<file path="config.mk">
export PLATFORM = ihp-sg13g2
export DESIGN_NAME = calc_ctrl
export DESIGN_NICKNAME = d
export VERILOG_FILES = /design/src/rtl/calc_ctrl.sv
export SDC_FILE = /design/constraint.sdc
export NUM_CORES = 1
export LEC_CHECK = 0
export BUFFER_PORTS_ARGS = -buffer_cell sg13g2_buf_2
export CORE_MARGIN = 20
export CORE_UTILIZATION = 50
export CTS_CLUSTER_DIAMETER = 150
export DETAILED_ROUTE_END_ITERATION = 10
export PLACE_DENSITY = 0.68
export SLEW_MARGIN = 20
export SYNTH_ARGS = -nofsm -noshare
export SYNTH_HDL_FRONTEND = slang
export SYNTH_SLANG_ARGS = --single-unit
</file>
<file path="constraint.sdc">
create_clock -name clk -period 4.4 [get_ports clk]
set_clock_uncertainty 0.1 [all_clocks]
set_input_delay 1.1 -clock clk [delete_from_list [all_inputs] [get_ports clk]]
set_output_delay 1.1 -clock clk [all_outputs]
set_load 0.005 [all_outputs]
</file>
<file path="src/rtl/calc_ctrl.sv">
// calc_ctrl: keypad calculator sequencer covering decimal entry, signed add/sub and chained operators.
// Define CALC_MUL_EN to enable key 12 and build the OPW-cycle shift-add multiplier.
module calc_ctrl #(
    parameter int ND  = 4,
    parameter int OPW = 14
) (
    input  logic           clk,
    input  logic           rst,
    input  logic           key_vld,
    input  logic [3:0]     key_code,
    output logic [OPW-1:0] disp_val,
    output logic           disp_neg,
    output logic           err,
    output logic           busy,
    output logic           res_vld
);
    function automatic int pow10(input int n);
        int p;
        p = 1;
        for (int i = 0; i < n; i++) p = p * 10;
        return p;
    endfunction

    localparam logic [OPW-1:0] MAX     = OPW'(pow10(ND) - 1);
    localparam logic [OPW-1:0] DIG_LIM = OPW'(pow10(ND - 1));

    typedef enum logic [2:0] {ENTER_A, OP_WAIT, ENTER_B, CALC, RESULT, ERROR} state_t;
    typedef enum logic [1:0] {OP_ADD, OP_SUB, OP_MUL} op_t;

    state_t         state, state_nxt;
    op_t            op, op_nxt, chain_op, chain_op_nxt, key_op;
    logic [OPW-1:0] a_mag, a_mag_nxt, b, b_nxt, disp_val_nxt, dig_val;
    logic           a_neg, a_neg_nxt, chain, chain_nxt;
    logic           disp_neg_nxt, err_nxt, res_vld_nxt;
    logic           key_is_op, key_is_dig;

    always_comb begin
        key_op    = OP_ADD;
        key_is_op = 1'b0;
        case (key_code)
            4'd10: begin key_op = OP_ADD; key_is_op = 1'b1; end
            4'd11: begin key_op = OP_SUB; key_is_op = 1'b1; end
`ifdef CALC_MUL_EN
            4'd12: begin key_op = OP_MUL; key_is_op = 1'b1; end
`endif
            default: ;
        endcase
    end

    assign key_is_dig = (key_code <= 4'd9);
    assign dig_val    = OPW'(key_code);

    // Add/sub in two's complement two bits wider than the operands, then back to sign-magnitude.
    logic signed [OPW+1:0] sa, sum, sabs;
    logic [OPW-1:0]        as_mag;
    logic                  as_neg, as_ovf;
    assign sa     = a_neg ? -$signed({2'b00, a_mag}) : $signed({2'b00, a_mag});
    assign sum    = (op == OP_SUB) ? sa - $signed({2'b00, b}) : sa + $signed({2'b00, b});
    assign as_neg = sum[OPW+1];
    assign sabs   = as_neg ? -sum : sum;
    assign as_mag = sabs[OPW-1:0];
    assign as_ovf = $unsigned(sabs) > {2'b00, MAX};

    logic           calc_done, res_neg, res_ovf;
    logic [OPW-1:0] res_mag;

`ifdef CALC_MUL_EN
    localparam int CW = $clog2(OPW);
    logic [2*OPW-1:0] mul_acc, mul_a, mul_acc_nxt;
    logic [OPW-1:0]   mul_b;
    logic [CW-1:0]    mul_cnt;

    assign mul_acc_nxt = mul_acc + (mul_b[0] ? mul_a : '0);

    // Operands track A/B while idle so the first CALC cycle already adds partial product 0.
    always_ff @(posedge clk) begin
        if (rst || state != CALC) begin
            mul_acc <= '0;
            mul_a   <= {{OPW{1'b0}}, a_mag};
            mul_b   <= b;
            mul_cnt <= '0;
        end else begin
            mul_acc <= mul_acc_nxt;
            mul_a   <= mul_a << 1;
            mul_b   <= mul_b >> 1;
            mul_cnt <= mul_cnt + 1'b1;
        end
    end

    always_comb begin
        calc_done = 1'b1;
        res_mag   = as_mag;
        res_neg   = as_neg;
        res_ovf   = as_ovf;
        if (op == OP_MUL) begin
            calc_done = (mul_cnt == CW'(OPW - 1));
            res_mag   = mul_acc_nxt[OPW-1:0];
            res_neg   = a_neg && (mul_acc_nxt != '0);
            res_ovf   = mul_acc_nxt > {{OPW{1'b0}}, MAX};
        end
    end
`else
    assign calc_done = 1'b1;
    assign res_mag   = as_mag;
    assign res_neg   = as_neg;
    assign res_ovf   = as_ovf;
`endif

    assign busy = (state == CALC);

    always_comb begin
        state_nxt    = state;
        op_nxt       = op;
        chain_nxt    = chain;
        chain_op_nxt = chain_op;
        a_mag_nxt    = a_mag;
        a_neg_nxt    = a_neg;
        b_nxt        = b;
        disp_val_nxt = disp_val;
        disp_neg_nxt = disp_neg;
        err_nxt      = err;
        res_vld_nxt  = 1'b0;
        if (key_vld && key_code == 4'd14) begin
            state_nxt    = ENTER_A;
            op_nxt       = OP_ADD;
            chain_nxt    = 1'b0;
            a_mag_nxt    = '0;
            a_neg_nxt    = 1'b0;
            b_nxt        = '0;
            disp_val_nxt = '0;
            disp_neg_nxt = 1'b0;
            err_nxt      = 1'b0;
        end else begin
            case (state)
                ENTER_A: if (key_vld) begin
                    if (key_is_dig && a_mag < DIG_LIM) begin
                        a_mag_nxt    = a_mag * OPW'(10) + dig_val;
                        disp_val_nxt = a_mag * OPW'(10) + dig_val;
                        disp_neg_nxt = a_neg;
                    end else if (key_is_op) begin
                        op_nxt    = key_op;
                        state_nxt = OP_WAIT;
                    end
                end
                OP_WAIT: if (key_vld) begin
                    if (key_is_dig) begin
                        b_nxt        = dig_val;
                        disp_val_nxt = dig_val;
                        disp_neg_nxt = 1'b0;
                        state_nxt    = ENTER_B;
                    end else if (key_is_op) begin
                        op_nxt = key_op;
                    end
                end
                ENTER_B: if (key_vld) begin
                    if (key_is_dig && b < DIG_LIM) begin
                        b_nxt        = b * OPW'(10) + dig_val;
                        disp_val_nxt = b * OPW'(10) + dig_val;
                        disp_neg_nxt = 1'b0;
                    end else if (key_code == 4'd13) begin
                        state_nxt = CALC;
                    end else if (key_is_op) begin
                        chain_nxt    = 1'b1;
                        chain_op_nxt = key_op;
                        state_nxt    = CALC;
                    end
                end
                CALC: if (calc_done) begin
                    chain_nxt = 1'b0;
                    if (res_ovf) begin
                        err_nxt      = 1'b1;
                        disp_val_nxt = '0;
                        disp_neg_nxt = 1'b0;
                        state_nxt    = ERROR;
                    end else begin
                        a_mag_nxt    = res_mag;
                        a_neg_nxt    = res_neg;
                        disp_val_nxt = res_mag;
                        disp_neg_nxt = res_neg;
                        res_vld_nxt  = 1'b1;
                        state_nxt    = chain ? OP_WAIT : RESULT;
                        if (chain) op_nxt = chain_op;
                    end
                end
                RESULT: if (key_vld) begin
                    if (key_is_dig) begin
                        a_mag_nxt    = dig_val;
                        a_neg_nxt    = 1'b0;
                        disp_val_nxt = dig_val;
                        disp_neg_nxt = 1'b0;
                        state_nxt    = ENTER_A;
                    end else if (key_is_op) begin
                        op_nxt    = key_op;
                        state_nxt = OP_WAIT;
                    end
                end
                default: ;
            endcase
        end
    end

    always_ff @(posedge clk) begin
        if (rst) begin
            state    <= ENTER_A;
            op       <= OP_ADD;
            chain    <= 1'b0;
            chain_op <= OP_ADD;
            a_mag    <= '0;
            a_neg    <= 1'b0;
            b        <= '0;
            disp_val <= '0;
            disp_neg <= 1'b0;
            err      <= 1'b0;
            res_vld  <= 1'b0;
        end else begin
            state    <= state_nxt;
            op       <= op_nxt;
            chain    <= chain_nxt;
            chain_op <= chain_op_nxt;
            a_mag    <= a_mag_nxt;
            a_neg    <= a_neg_nxt;
            b        <= b_nxt;
            disp_val <= disp_val_nxt;
            disp_neg <= disp_neg_nxt;
            err      <= err_nxt;
            res_vld  <= res_vld_nxt;
        end
    end
endmodule

</file>
==> results list, run 1 <==
* Kind of launch point of the worst setup path: flip-flop
- The number of antenna diodes in the final layout is 0.
* Drc violations: 0
- The detailed router placed 9945 vias in this run.
- Global-route wire length before repair: 59300 um
- Transition time at the pin with the least slew margin: 0.659 ns
* Total wirelength of the detailed-routed design: 38200 um
- Unrepaired setup endpoints after global routing: no
* Critical Path Max Stage Delay: 0.38 ns
* Post-CTS clock slew at the launch and capture registers of the worst setup and hold paths: 0.04 ns
* Number of post-CTS setup repair buffers: 0
- Summed negative setup slack over all endpoints: 0 ns
- In this run the horizontal extent of the chip is 216 um.
- Post-CTS repair changed the size of 0 cells.
- Dividing the detail-routed via count by the number of cells gives 6.90.
* Final Net Count: 1447
* CP max FO: 8
- After synthesis, flip-flops and latches occupy 16.4% of the total area.
- Most frequent cell after synthesis: sg13g2_nor2_1
- Number of buffers inserted during clock tree synthesis: 9
* Buffers on Ports: 24
- CP cell instances: buf_1 -> mux2_1 -> a221oi_1 -> nand2_2 -> a221oi_1 -> nor2_1 -> a221oi_1 -> mux2_1 -> a221oi_1 -> xnor2_1 -> mux2_1 -> or4_1 -> a221oi_1 -> buf_1 -> buf_1 -> nor2_2 -> a221oi_1
- In the synthesized netlist, the number of instances is 1366.
- Tap cell instance count: 0
* Cell type with the largest total area after synthesis: sg13g2_dfrbpq_1
- For this design, the sink count on the clock tree is 52.
* Final hold viol count: 0
- Class of the most critical setup path: reg2reg
- The commonest cells after synthesis are sg13g2_nor2_1, sg13g2_o21ai_1, sg13g2_a21oi_1.
- Initial core utilization: 51.9%
- Across every metal layer, demand over resource in global routing totals 10.6%.
- Setup violations remaining at the end of the flow were counted as 0.
* TritonCTS clock tree: done
- Buffer levels on the longest clock path: 2
* Crit share post-route: 92.2%
- Root buffer cell: sg13g2_buf_8
- Max-slew violation total from the final report: 0
- Peak Freq: 247 MHz
- Pin placement for this block handled 25 I/O pins.
- Min cycle time layout: 4.05 ns
* Fraction of layout instances using a drive strength above 1: 4.30%
* Most used DFF post-synth: sg13g2_dfrbpq_1
- Data on the critical path arrives at its endpoint at 4.00 ns.
- Max-cap violations in this run came to 0.
- Max-fanout violation count: 0
- Number of levels in the clock H-tree: 3
- Dividing the detail-routed wire length by the instance count gives 26.5 um.
- Die boundary height: 216 um
- Via count of the first global-routing pass: 9344
* Post-detailed-route count of antenna-violating nets: 0
- Largest cells by area after synthesis: sg13g2_dfrbpq_1, sg13g2_nor2_1, sg13g2_o21ai_1, sg13g2_a21oi_1, sg13g2_xnor2_1
* Number of placement rows: 45
- First-pass DRT Iterations: 5
- Hold bufs inserted after CTS: 0
- Maximum number of pins on one net before global-route repair: 9
- Data on the critical path is required at its endpoint by 4.35 ns.
* Detailed placer's ending HPWL: 31100 um
- Last weighted congestion value of the routability-driven placer: 0.503
- Portion of synthesized cell area occupied by the leading cell type: 16.4%
- Starting DRT DRC Count: 762
- For this design, the slowest cell found on the critical path is sg13g2_xnor2_1.
* Clock latency reported for the late side of the worst-skew pair: 0.19 ns
- Type of destination of the critical path: flip-flop
* Avg Cell Area, Syn: 11.4 sq um
- The run finished with clean final reports.
- Count of warnings emitted by yosys: 1
- The cell that appears most often on the critical path is sg13g2_a221oi_1.
- The path class of the tightest hold or removal check is reg2reg.
- Synthesis instantiated 37 different standard cells from the library.
- After synthesis the cells add up to 0.0156 sq mm.
- Global route total overflow: 0
- Yosys reg bits: 52
- Number of antenna violations at the first check in global routing: 0
- Compared with the post-synthesis result, the final layout area differs by 3.16%.
- Core outline area: 0.0300 sq mm
- Full die area: 0.0468 sq mm
* Worst rel slew slack: 73.7%
==> kinds of logic (layout without fill, tap and decap cells) <==
logic type                Yosys count  in the layout  synth area share, %
muxes                              33             33                 3.85
xor gates and xnor gates          105            105                 9.79
and+or+nand+nor                   629            629                 36.4
other                               1             52               0.0466
AOI/OAI and AO/OA                 358            358                 23.7
DFF                                52             52                 16.4
buffers and inverters             188            213                 9.83
==> state kept, by name (all words and copies together) (netlist names) <==
signal	flops
chain	1
disp_neg	1
res_vld	1
b	14
err	1
chain_op	1
op	1
a_mag	14
disp_val	14
a_neg	1
state	3
==> cells in the final DEF, fill, tap and decap left out, drive strengths merged, types with 16 or more instances in the layout <==
cell    Yosys  layout
a22oi      24      24
nand2b     32      32
xor2       30      30
xnor2      75      75
nor2b      28      28
and2       42      42
a21o       32      32
nor2      172     172
o21ai     126     126
dfrbpq     52      52
mux2       33      33
nand2     122     122
buf       142     163
nand4      24      24
nor4       32      32
nand3      44      44
a221oi     47      47
or3        16      16
inv        46      50
a21oi     129     129
or2        18      18
tiehi       1      52
or4        16      16
nor3       61      61
==> per-layer routing <==
layer | global-route usage [%] | up-vias | part of all wire, % | wire, um
Metal1 | - | 4884 | - | -
Metal2 | 25.4 | 4591 | 47 | 17900
Metal3 | 17.4 | 461 | 46 | 17600
Metal4 | 0.261 | 9 | 7.0 | 2670
Metal5 | 0 | - | 0.099 | 38
==> final cells by class <==
| class | instances | area [sq um] |
|---|---|---|
| flip-flops and latches | 52 | 2550 |
| fillers | 1865 | 13900 |
| multi-input cells | 1125 | 11500 |
| inverters | 46 | 252 |
| tie cells | 52 | 377 |
| clock buffers | 9 | 212 |
| clock inverters | 4 | 21.8 |
| repair buffers | 154 | 1160 |
==> critical path, delay by kind of cell, from the launching register on <==
| family | cells | cell delay [ns] |
|---|---|---|
| flops | 1 | 0.23 |
| simple gates | 4 | 0.55 |
| buf+inv | 3 | 0.59 |
| mux | 3 | 0.68 |
| xor+xnor | 1 | 0.38 |
| compound gates | 6 | 1.38 |
==> per-stage QoR <==
step                      setup WS, ns  std cells  util (%)  hold WS [ns]  area [sq um]
final                            0.345       1442      53.6         0.195         16100
after global routing             0.121       1442      53.6         0.238         16100
after CTS                        0.406       1442      53.6         0.198         16100
after detailed placement         0.435       1429      52.8         0.189         15800
after global placement           0.476       1429      52.8         0.184         15800
after floorplan                   1.24       1417         -         0.178         15900
==> worst paths after layout <==
kind                               start  endpoint  slack, ns  cells after the start
worst max register to register  a_mag[0]  state[0]       0.35                     17
worst min register to register       err       err       0.19                      2
worst min-delay path                 err       err       0.19                      2
worst max-delay path            a_mag[0]  state[0]       0.35                     17
Power of run 1 is left out: the tool's default activity adds up to more than one toggle a clock period on the data nets, which glitch-free logic cannot reach.
==> run 2: changes to the inputs <==
--- a/config.mk
+++ b/config.mk
@@ -5,12 +5,13 @@
 export SDC_FILE = /design/constraint.sdc
 export NUM_CORES = 1
 export LEC_CHECK = 0
+export ABC_AREA = 1
 export BUFFER_PORTS_ARGS = -buffer_cell sg13g2_buf_2
 export CORE_MARGIN = 20
 export CORE_UTILIZATION = 50
 export CTS_CLUSTER_DIAMETER = 150
 export DETAILED_ROUTE_END_ITERATION = 10
-export PLACE_DENSITY = 0.68
+export PLACE_DENSITY = 0.69
 export SLEW_MARGIN = 20
 export SYNTH_ARGS = -nofsm -noshare
 export SYNTH_HDL_FRONTEND = slang
==> results list, run 2 <==
- Full die area: 0.0341 sq mm (-27%)
- Starting DRT DRC Count: 267 (-65%)
* Peak Freq: 264 MHz (+7.0%)
- Setup violations, final: 0 (unchanged)
- Most common library cell in the layout ignoring fill and taps: sg13g2_nand2_1
* Most numerous cell types in the synthesized netlist: sg13g2_nand2_1, sg13g2_inv_1, sg13g2_a21oi_1
- The number of tapcells is 0 (unchanged).
- Summed over all instances, the cell type with the most area after synthesis is sg13g2_dfrbpq_1.
- Vias post-DR: 5752 (-42%)
* Wirelength per Cell: 21.7 um (-18%)
- By instance count, the leading cell after synthesis is sg13g2_nand2_1.
* Number of placement rows: 37 (-18%)
- Leaving out fill and tap cells, the most frequent cells in the layout are sg13g2_nand2_1, sg13g2_inv_1, sg13g2_a21oi_1, sg13g2_nor2_1, sg13g2_xnor2_1.
* TritonCTS clock tree: done
- I/O pin count: 25 (unchanged)
- The HPWL reported at the end of detailed placement was 17600 um (-43%).
- The final max-slew violation count is 0 (unchanged).
* Kind of launch point of the worst setup path: flip-flop
* Via count of the first global-routing pass: 5637 (-40%)
* Cell with the most instances on the worst path: sg13g2_nand2_2
* Global-route wire length before repair: 33800 um (-43%)
* Global-route usage over all layers: 8.65% (-1.9 points)
* Critical Path Max Stage Delay: 0.28 ns (-0.10 ns)
- Register area share after synthesis: 24.4% (+8.0 points)
- The placeable core region is 0.0201 sq mm (-33%).
* Transition time at the pin with the least slew margin: 0.452 ns (-0.207 ns)
- Number of levels in the clock H-tree: 3 (unchanged)
- The post-synthesis instance area was 0.0105 sq mm (-33%).
- Launch point of the critical path: a_mag[0]
- The routability-driven placement congestion ratio was 0.454 (-9.6%).
* Max-fanout violation count: 0 (unchanged)
* Critical path data required time: 4.36 ns (about the same)
- The fraction of layout instances using a drive strength above 1 came to 9.30% (+5.0 points).
- The area share of the largest cell type after synthesis was 24.4% (+8.0 points).
* Startpoint of the worst register-to-register path: a_mag[0]
- The overall routed net length was 21400 um (-44%).
* Result of the run: finished clean
- The largest registers in the layout are a_mag: 14 flops, b: 14 flops, disp_val: 14 flops.
- Number of vias per cell after detailed routing: 5.82 (-16%)
- Worst rel slew slack: 82.0% (+8.3 points)
- Cell type of the slowest stage on the worst timing path: sg13g2_nand3_1
- The count of filler cells inserted in the layout was 1273 (-32%).
- Global route total overflow: 0 (unchanged)
- Final Net Count: 994 (-31%)
- The unique cell type count in the Yosys netlist came to 33 (-11%).
- Number of standard cells after synthesis: 911 (-33%)
- CP max FO: 8 (unchanged)
- The count of hold buffers inserted by post-cts repair came to 0 (unchanged).
- The count of port buffers added during placement was 24 (unchanged).
- The worst hold path begins at err.
- The number of maximum-capacitance violations was 0 (unchanged).
* Count of warnings emitted by yosys: 1 (unchanged)
- Class of the most critical setup path: reg2reg
* Maximum number of pins on one net before global-route repair: 9 (unchanged)
- The first-pass iteration count of the detailed router was 5 (unchanged).
- Crit share post-route: 86.1% (-6.0 points)
* Delay-heaviest family, CP: simple AND/OR/NAND/NOR gates
- The buffer levels on the longest clock path came to 2 (unchanged).
* Summed negative setup slack over all endpoints: 0 ns (unchanged)
* Yosys reg bits: 52 (unchanged)
- Drc violations: 0 (unchanged)
* Largest cells by area after synthesis: sg13g2_dfrbpq_1, sg13g2_nand2_1, sg13g2_xnor2_1, sg13g2_a21oi_1, sg13g2_nor2_1
- Final hold viol count: 0 (unchanged)
* Worst min-delay path category: reg2reg
* Total of cells resized after clock tree synthesis: 0 (unchanged)
* Min cycle time layout: 3.79 ns (-0.266 ns)
- The initial antenna violation count is 0 (unchanged).
- Clock latency reported for the late side of the worst-skew pair: 0.19 ns (about the same)
- CTS sink cnt: 52 (unchanged)
* Type of destination of the critical path: flip-flop
- The clock slew seen by the registers of the worst setup and hold paths was 0.03 ns (about the same).
- Layout-stage area growth over the synthesis result: 5.41%
- The overall die height was 185 um (-15%).
* Avg Cell Area, Syn: 11.5 sq um (+0.74%)
* Initial core utilization: 51.9% (about the same)
- Antenna cell count: 0 (unchanged)
* Most used DFF post-synth: sg13g2_dfrbpq_1
* Post-detailed-route count of antenna-violating nets: 0 (unchanged)
- The worst endpoint data arrival time is 3.74 ns (-0.26 ns).
- Number of post-CTS setup repair buffers: 0 (unchanged)
- The x dimension of the die was 185 um (-15%).
- CTS placed an instance of sg13g2_buf_8 at the clock tree root.
* Unrepaired setup endpoints after global routing: no
* Count of buffering cells on the critical path with inverters included: 4 (+1)
- Number of buffers inserted during clock tree synthesis: 9 (unchanged)
run 2: changes by cell type after synthesis, moves of 29 or more:
cell,before,now
sg13g2_nor2_1,170,74
sg13g2_o21ai_1,126,57
sg13g2_buf_1,98,34
sg13g2_inv_1,45,96
sg13g2_nand2_1,120,168
sg13g2_nor3_1,53,11
sg13g2_a21oi_1,124,84
sg13g2_a221oi_1,47,12
sg13g2_nand2_2,2,36
sg13g2_mux2_1,33,0
sg13g2_and2_1,42,10
sg13g2_a21o_1,32,3
run 2: final cells by class:
| type | instances | area [sq um] | share of cell area [%] |
|---|---|---|---|
| Multi-Input combinational cell | 708 | 6810 | 61.7 |
| Sequential cell | 52 | 2550 | 23.1 |
| Inverter | 100 | 552 | 5.00 |
| Timing Repair Buffer | 64 | 508 | 4.61 |
| Tie cell | 52 | 377 | 3.42 |
| Clock buffer | 9 | 212 | 1.93 |
| Clock inverter | 4 | 21.8 | 0.197 |
run 2: logic make-up after synthesis:
| logic type | after synthesis | synth area share, % |
|---|---|---|
| compound gates | 162 | 14.9 |
| flops | 52 | 24.4 |
| simple gates | 445 | 36.1 |
| xor+xnor | 101 | 14.0 |
| other cells | 1 | 0.0694 |
| buf+inv | 150 | 10.5 |
run 2: worst register-to-register path, delay by kind of cell, from the launching register on:
kind                      cells  stage delay [ns]
and+or+nand+nor              30             2.20
DFF                           1             0.19
xor gates and xnor gates      3             0.41
buffers and inverters         4             0.78
run 2: layer usage:
metal / share of wire, % / up-vias / wire length [um] / global-route usage [%]
Metal1: - / 3057 / - / -
Metal5: 0.12 / - / 25 / 0
Metal3: 48 / 131 / 10400 / 15.1
Metal2: 48 / 2557 / 10300 / 20.1
Metal4: 3.5 / 7 / 758 / 0
run 2: path summary, 6_finish.rpt:
path,end,slack [ns],depth (start not counted)
worst max-delay path,a_mag[12],0.61,37
worst min-delay path,err,0.20,2
worst max register to register,a_mag[12],0.61,37
worst min register to register,err,0.20,2
run 2: metrics by stage:
step	worst slack, ns	cells	utilization, %	area (sq um)	hold slack [ns]
4_1_cts	0.597	989	54.7	11000	0.207
5_1_grt	0.160	989	54.7	11000	0.222
3_5_place_dp	0.608	976	53.6	10800	0.197
3_3_place_gp	0.667	976	53.6	10800	0.193
2_1_floorplan	1.23	962	-	10800	0.182
6_report	0.611	989	54.7	11000	0.202
Power of run 2 is left out for the same reason.
==> run 3: changes to the inputs <==
--- a/config.mk
+++ b/config.mk
@@ -7,7 +7,7 @@
 export LEC_CHECK = 0
 export ABC_AREA = 1
 export BUFFER_PORTS_ARGS = -buffer_cell sg13g2_buf_2
-export CORE_MARGIN = 20
+export CORE_MARGIN = 30
 export CORE_UTILIZATION = 50
 export CTS_CLUSTER_DIAMETER = 150
 export DETAILED_ROUTE_END_ITERATION = 10
==> results list, run 3 (synthesis results as in run 2) <==
* Global-route wire length before repair: 34700 um (+2.7%)
- The full die area is 0.0419 sq mm (+23%).
- The count of antenna diodes in the layout is 0 (unchanged).
- The Metal2 routed wirelength after detailed routing is 10900 um (+6.4%).
- Routed wl Metal4: 716 um (-5.5%)
- Peak Freq: 276 MHz (+4.8%)
- The count of vias placed by the detailed router came to 5744 (-0.14%).
- The buffer levels on the longest clock path is 2 (unchanged).
- Number of levels in the clock H-tree: 3 (unchanged)
- Total wirelength of the detailed-routed design: 21800 um (+1.5%)
* Number of vias per cell after detailed routing: 5.82 (about the same)
- Unrepaired setup endpoints after global routing: no
- Number of antenna violations at the first check in global routing: 0 (unchanged)
- By startpoint and endpoint, the worst setup path is classified as reg2reg.
* Die boundary height: 205 um (+11%)
- Commonest non-fill, non-tap cells in the layout: sg13g2_nand2_1, sg13g2_inv_1, sg13g2_a21oi_1, sg13g2_nor2_1, sg13g2_xnor2_1
- Post-CTS clock slew at the launch and capture registers of the worst setup and hold paths: 0.03 ns (about the same)
- Transition time at the pin with the least slew margin: 0.414 ns (-0.0383 ns)
- The worst slew margin relative to its limit is 83.5% (+1.5 points).
- The number of buffers inserted during clock tree synthesis is 9 (unchanged).
- The utilization after layout came to 53.2% (-1.5 points).
- TritonCTS clock tree: done
* Register-to-register setup slack: 0.78 ns (+0.17 ns)
- Maximum number of pins on one net before global-route repair: 9 (unchanged)
- Type of destination of the critical path: flip-flop
- CP max FO: 8 (unchanged)
- The count of buffers added by post-CTS timing repair for setup was 0 (unchanged).
- Sink of the worst hold path: err
- Origin of the worst min-delay path: err
- Endpoint of the most critical register-to-register path: a_mag[12]
- Metal3 wire length: 10100 um (-2.7%)
- The final-stage net count is 992 (-0.20%).
* Clock latency reported for the late side of the worst-skew pair: 0.18 ns (about the same)
* Max-fanout violation count: 0 (unchanged)
- Highest routed layer: Metal5
- Among all stages on the critical path, the largest delay is contributed by sg13g2_nand3_1.
- Number of placement rows: 38 (+2.7%)
* I/O pin count: 25 (unchanged)
* Layout-stage area growth over the synthesis result: 5.27%
- Buffers on Ports: 24 (unchanged)
- The via count of the first global-routing pass came to 5789 (+2.7%).
- The data required time of the worst path is 4.36 ns (about the same).
* Summed negative setup slack over all endpoints: 0 ns (unchanged)
* R2r worst-path depth: 35 (-5.4%)
* Most common library cell in the layout ignoring fill and taps: sg13g2_nand2_1
- Starting DRT DRC Count: 321 (+20%)
- Result of the run: finished clean
* Global-route usage over all layers: 7.02% (-1.6 points)
- Tap cell instance count: 0 (unchanged)
* Min cycle time layout: 3.62 ns (-0.172 ns)
* Root buffer cell: sg13g2_buf_8
- The cell depth of the worst min-delay path is 2 (unchanged).
- The count of hold buffers inserted by post-cts repair is 0 (unchanged).
* # Max-Cap Violations: 0 (unchanged)
* Max-slew violation total from the final report: 0 (unchanged)
* Kind of launch point of the worst setup path: flip-flop
- The number of hold-slack violations in the final timing report was 0 (unchanged).
- The wire length per cell after detailed routing is 22.0 um (+1.7%).
- The startpoint identified for the worst register-to-register timing path is a_mag[0].
* Drc violations: 0 (unchanged)
* Fraction of layout instances using a drive strength above 1: 9.32% (+0.019 points)
- Worst min-delay path category: reg2reg
- Registers with the most flip-flops: a_mag: 14 flops, b: 14 flops, disp_val: 14 flops
- CTS sink cnt: 52 (unchanged)
* Global route total overflow: 0 (unchanged)
* Last weighted congestion value of the routability-driven placer: 0.487 (+7.1%)
* First-pass DRT Iterations: 4 (-1)
* Post-detailed-route count of antenna-violating nets: 0 (unchanged)
- The HPWL reported at the end of detailed placement is 18100 um (+2.7%).
- Core outline area: 0.0207 sq mm (+2.7%)
- Counting stages on the worst path, the most repeated cell is sg13g2_nand2_2.
- The starting density of the core came to 50.6% (-1.4 points).
- Crit share post-route: 82.2% (-3.9 points)
- Horizontal extent of the die: 205 um (+11%)
- Setup violations, final: 0 (unchanged)
- The count of instances resized after the clock tree is built came to 0 (unchanged).
- Critical Path Max Stage Delay: 0.28 ns (about the same)
- WP data arrival: 3.58 ns (-0.16 ns)
==> run 3: cell type report <==
| type | instances | area, sq um |
|---|---|---|
| fill | 1280 | 9670 |
| multi-input combinational | 708 | 6810 |
| sequential | 52 | 2550 |
| inverter | 100 | 552 |
| timing repair buffer | 62 | 494 |
| tie | 52 | 377 |
| clock buffer | 9 | 212 |
| clock inverter | 4 | 21.8 |
==> run 3: routing by layer <==
| metal | up-vias | GRT usage, % |
|---|---|---|
| Metal4 | 2 | 0.0105 |
| Metal2 | 2552 | 16.5 |
| Metal5 | - | 0 |
| Metal3 | 143 | 12.0 |
| Metal1 | 3047 | - |
==> run 3: how the worst max path moves through the flow <==
| stage | from | slack (ns) | cells past startpoint | to |
|---|---|---|---|---|
| after CTS | a_neg | 0.79 | 39 | a_mag[12] |
| after floorplan | key_code[2] | 1.23 | 23 | a_mag[13] |
| after global routing | a_neg | 0.39 | 39 | a_mag[7] |
| after detailed placement | a_neg | 0.80 | 39 | a_mag[12] |
| after global placement | key_code[1] | 0.87 | 24 | a_mag[13] |
| final | a_mag[0] | 0.78 | 35 | a_mag[12] |
==> run 3: worst max-delay path, delay by kind of cell, from the launching register on <==
kind | cells | cell delay [ns]
AO/OA/AOI/OAI | 1 | 0.13
XOR/XNOR | 1 | 0.17
buffers and inverters | 4 | 0.75
flip-flops | 1 | 0.19
AND/OR/NAND/NOR | 29 | 2.16
==> run 3: per-stage QoR <==
stage | hold slack (ns) | instance area (sq um) | cells | setup WS, ns
after floorplan | 0.182 | 10800 | 962 | 1.23
after global placement | 0.192 | 10800 | 974 | 0.874
after detailed placement | 0.191 | 10800 | 974 | 0.798
after CTS | 0.202 | 11000 | 987 | 0.787
after global routing | 0.228 | 11000 | 987 | 0.395
final | 0.195 | 11000 | 987 | 0.783
Power of run 3 is left out for the same reason.
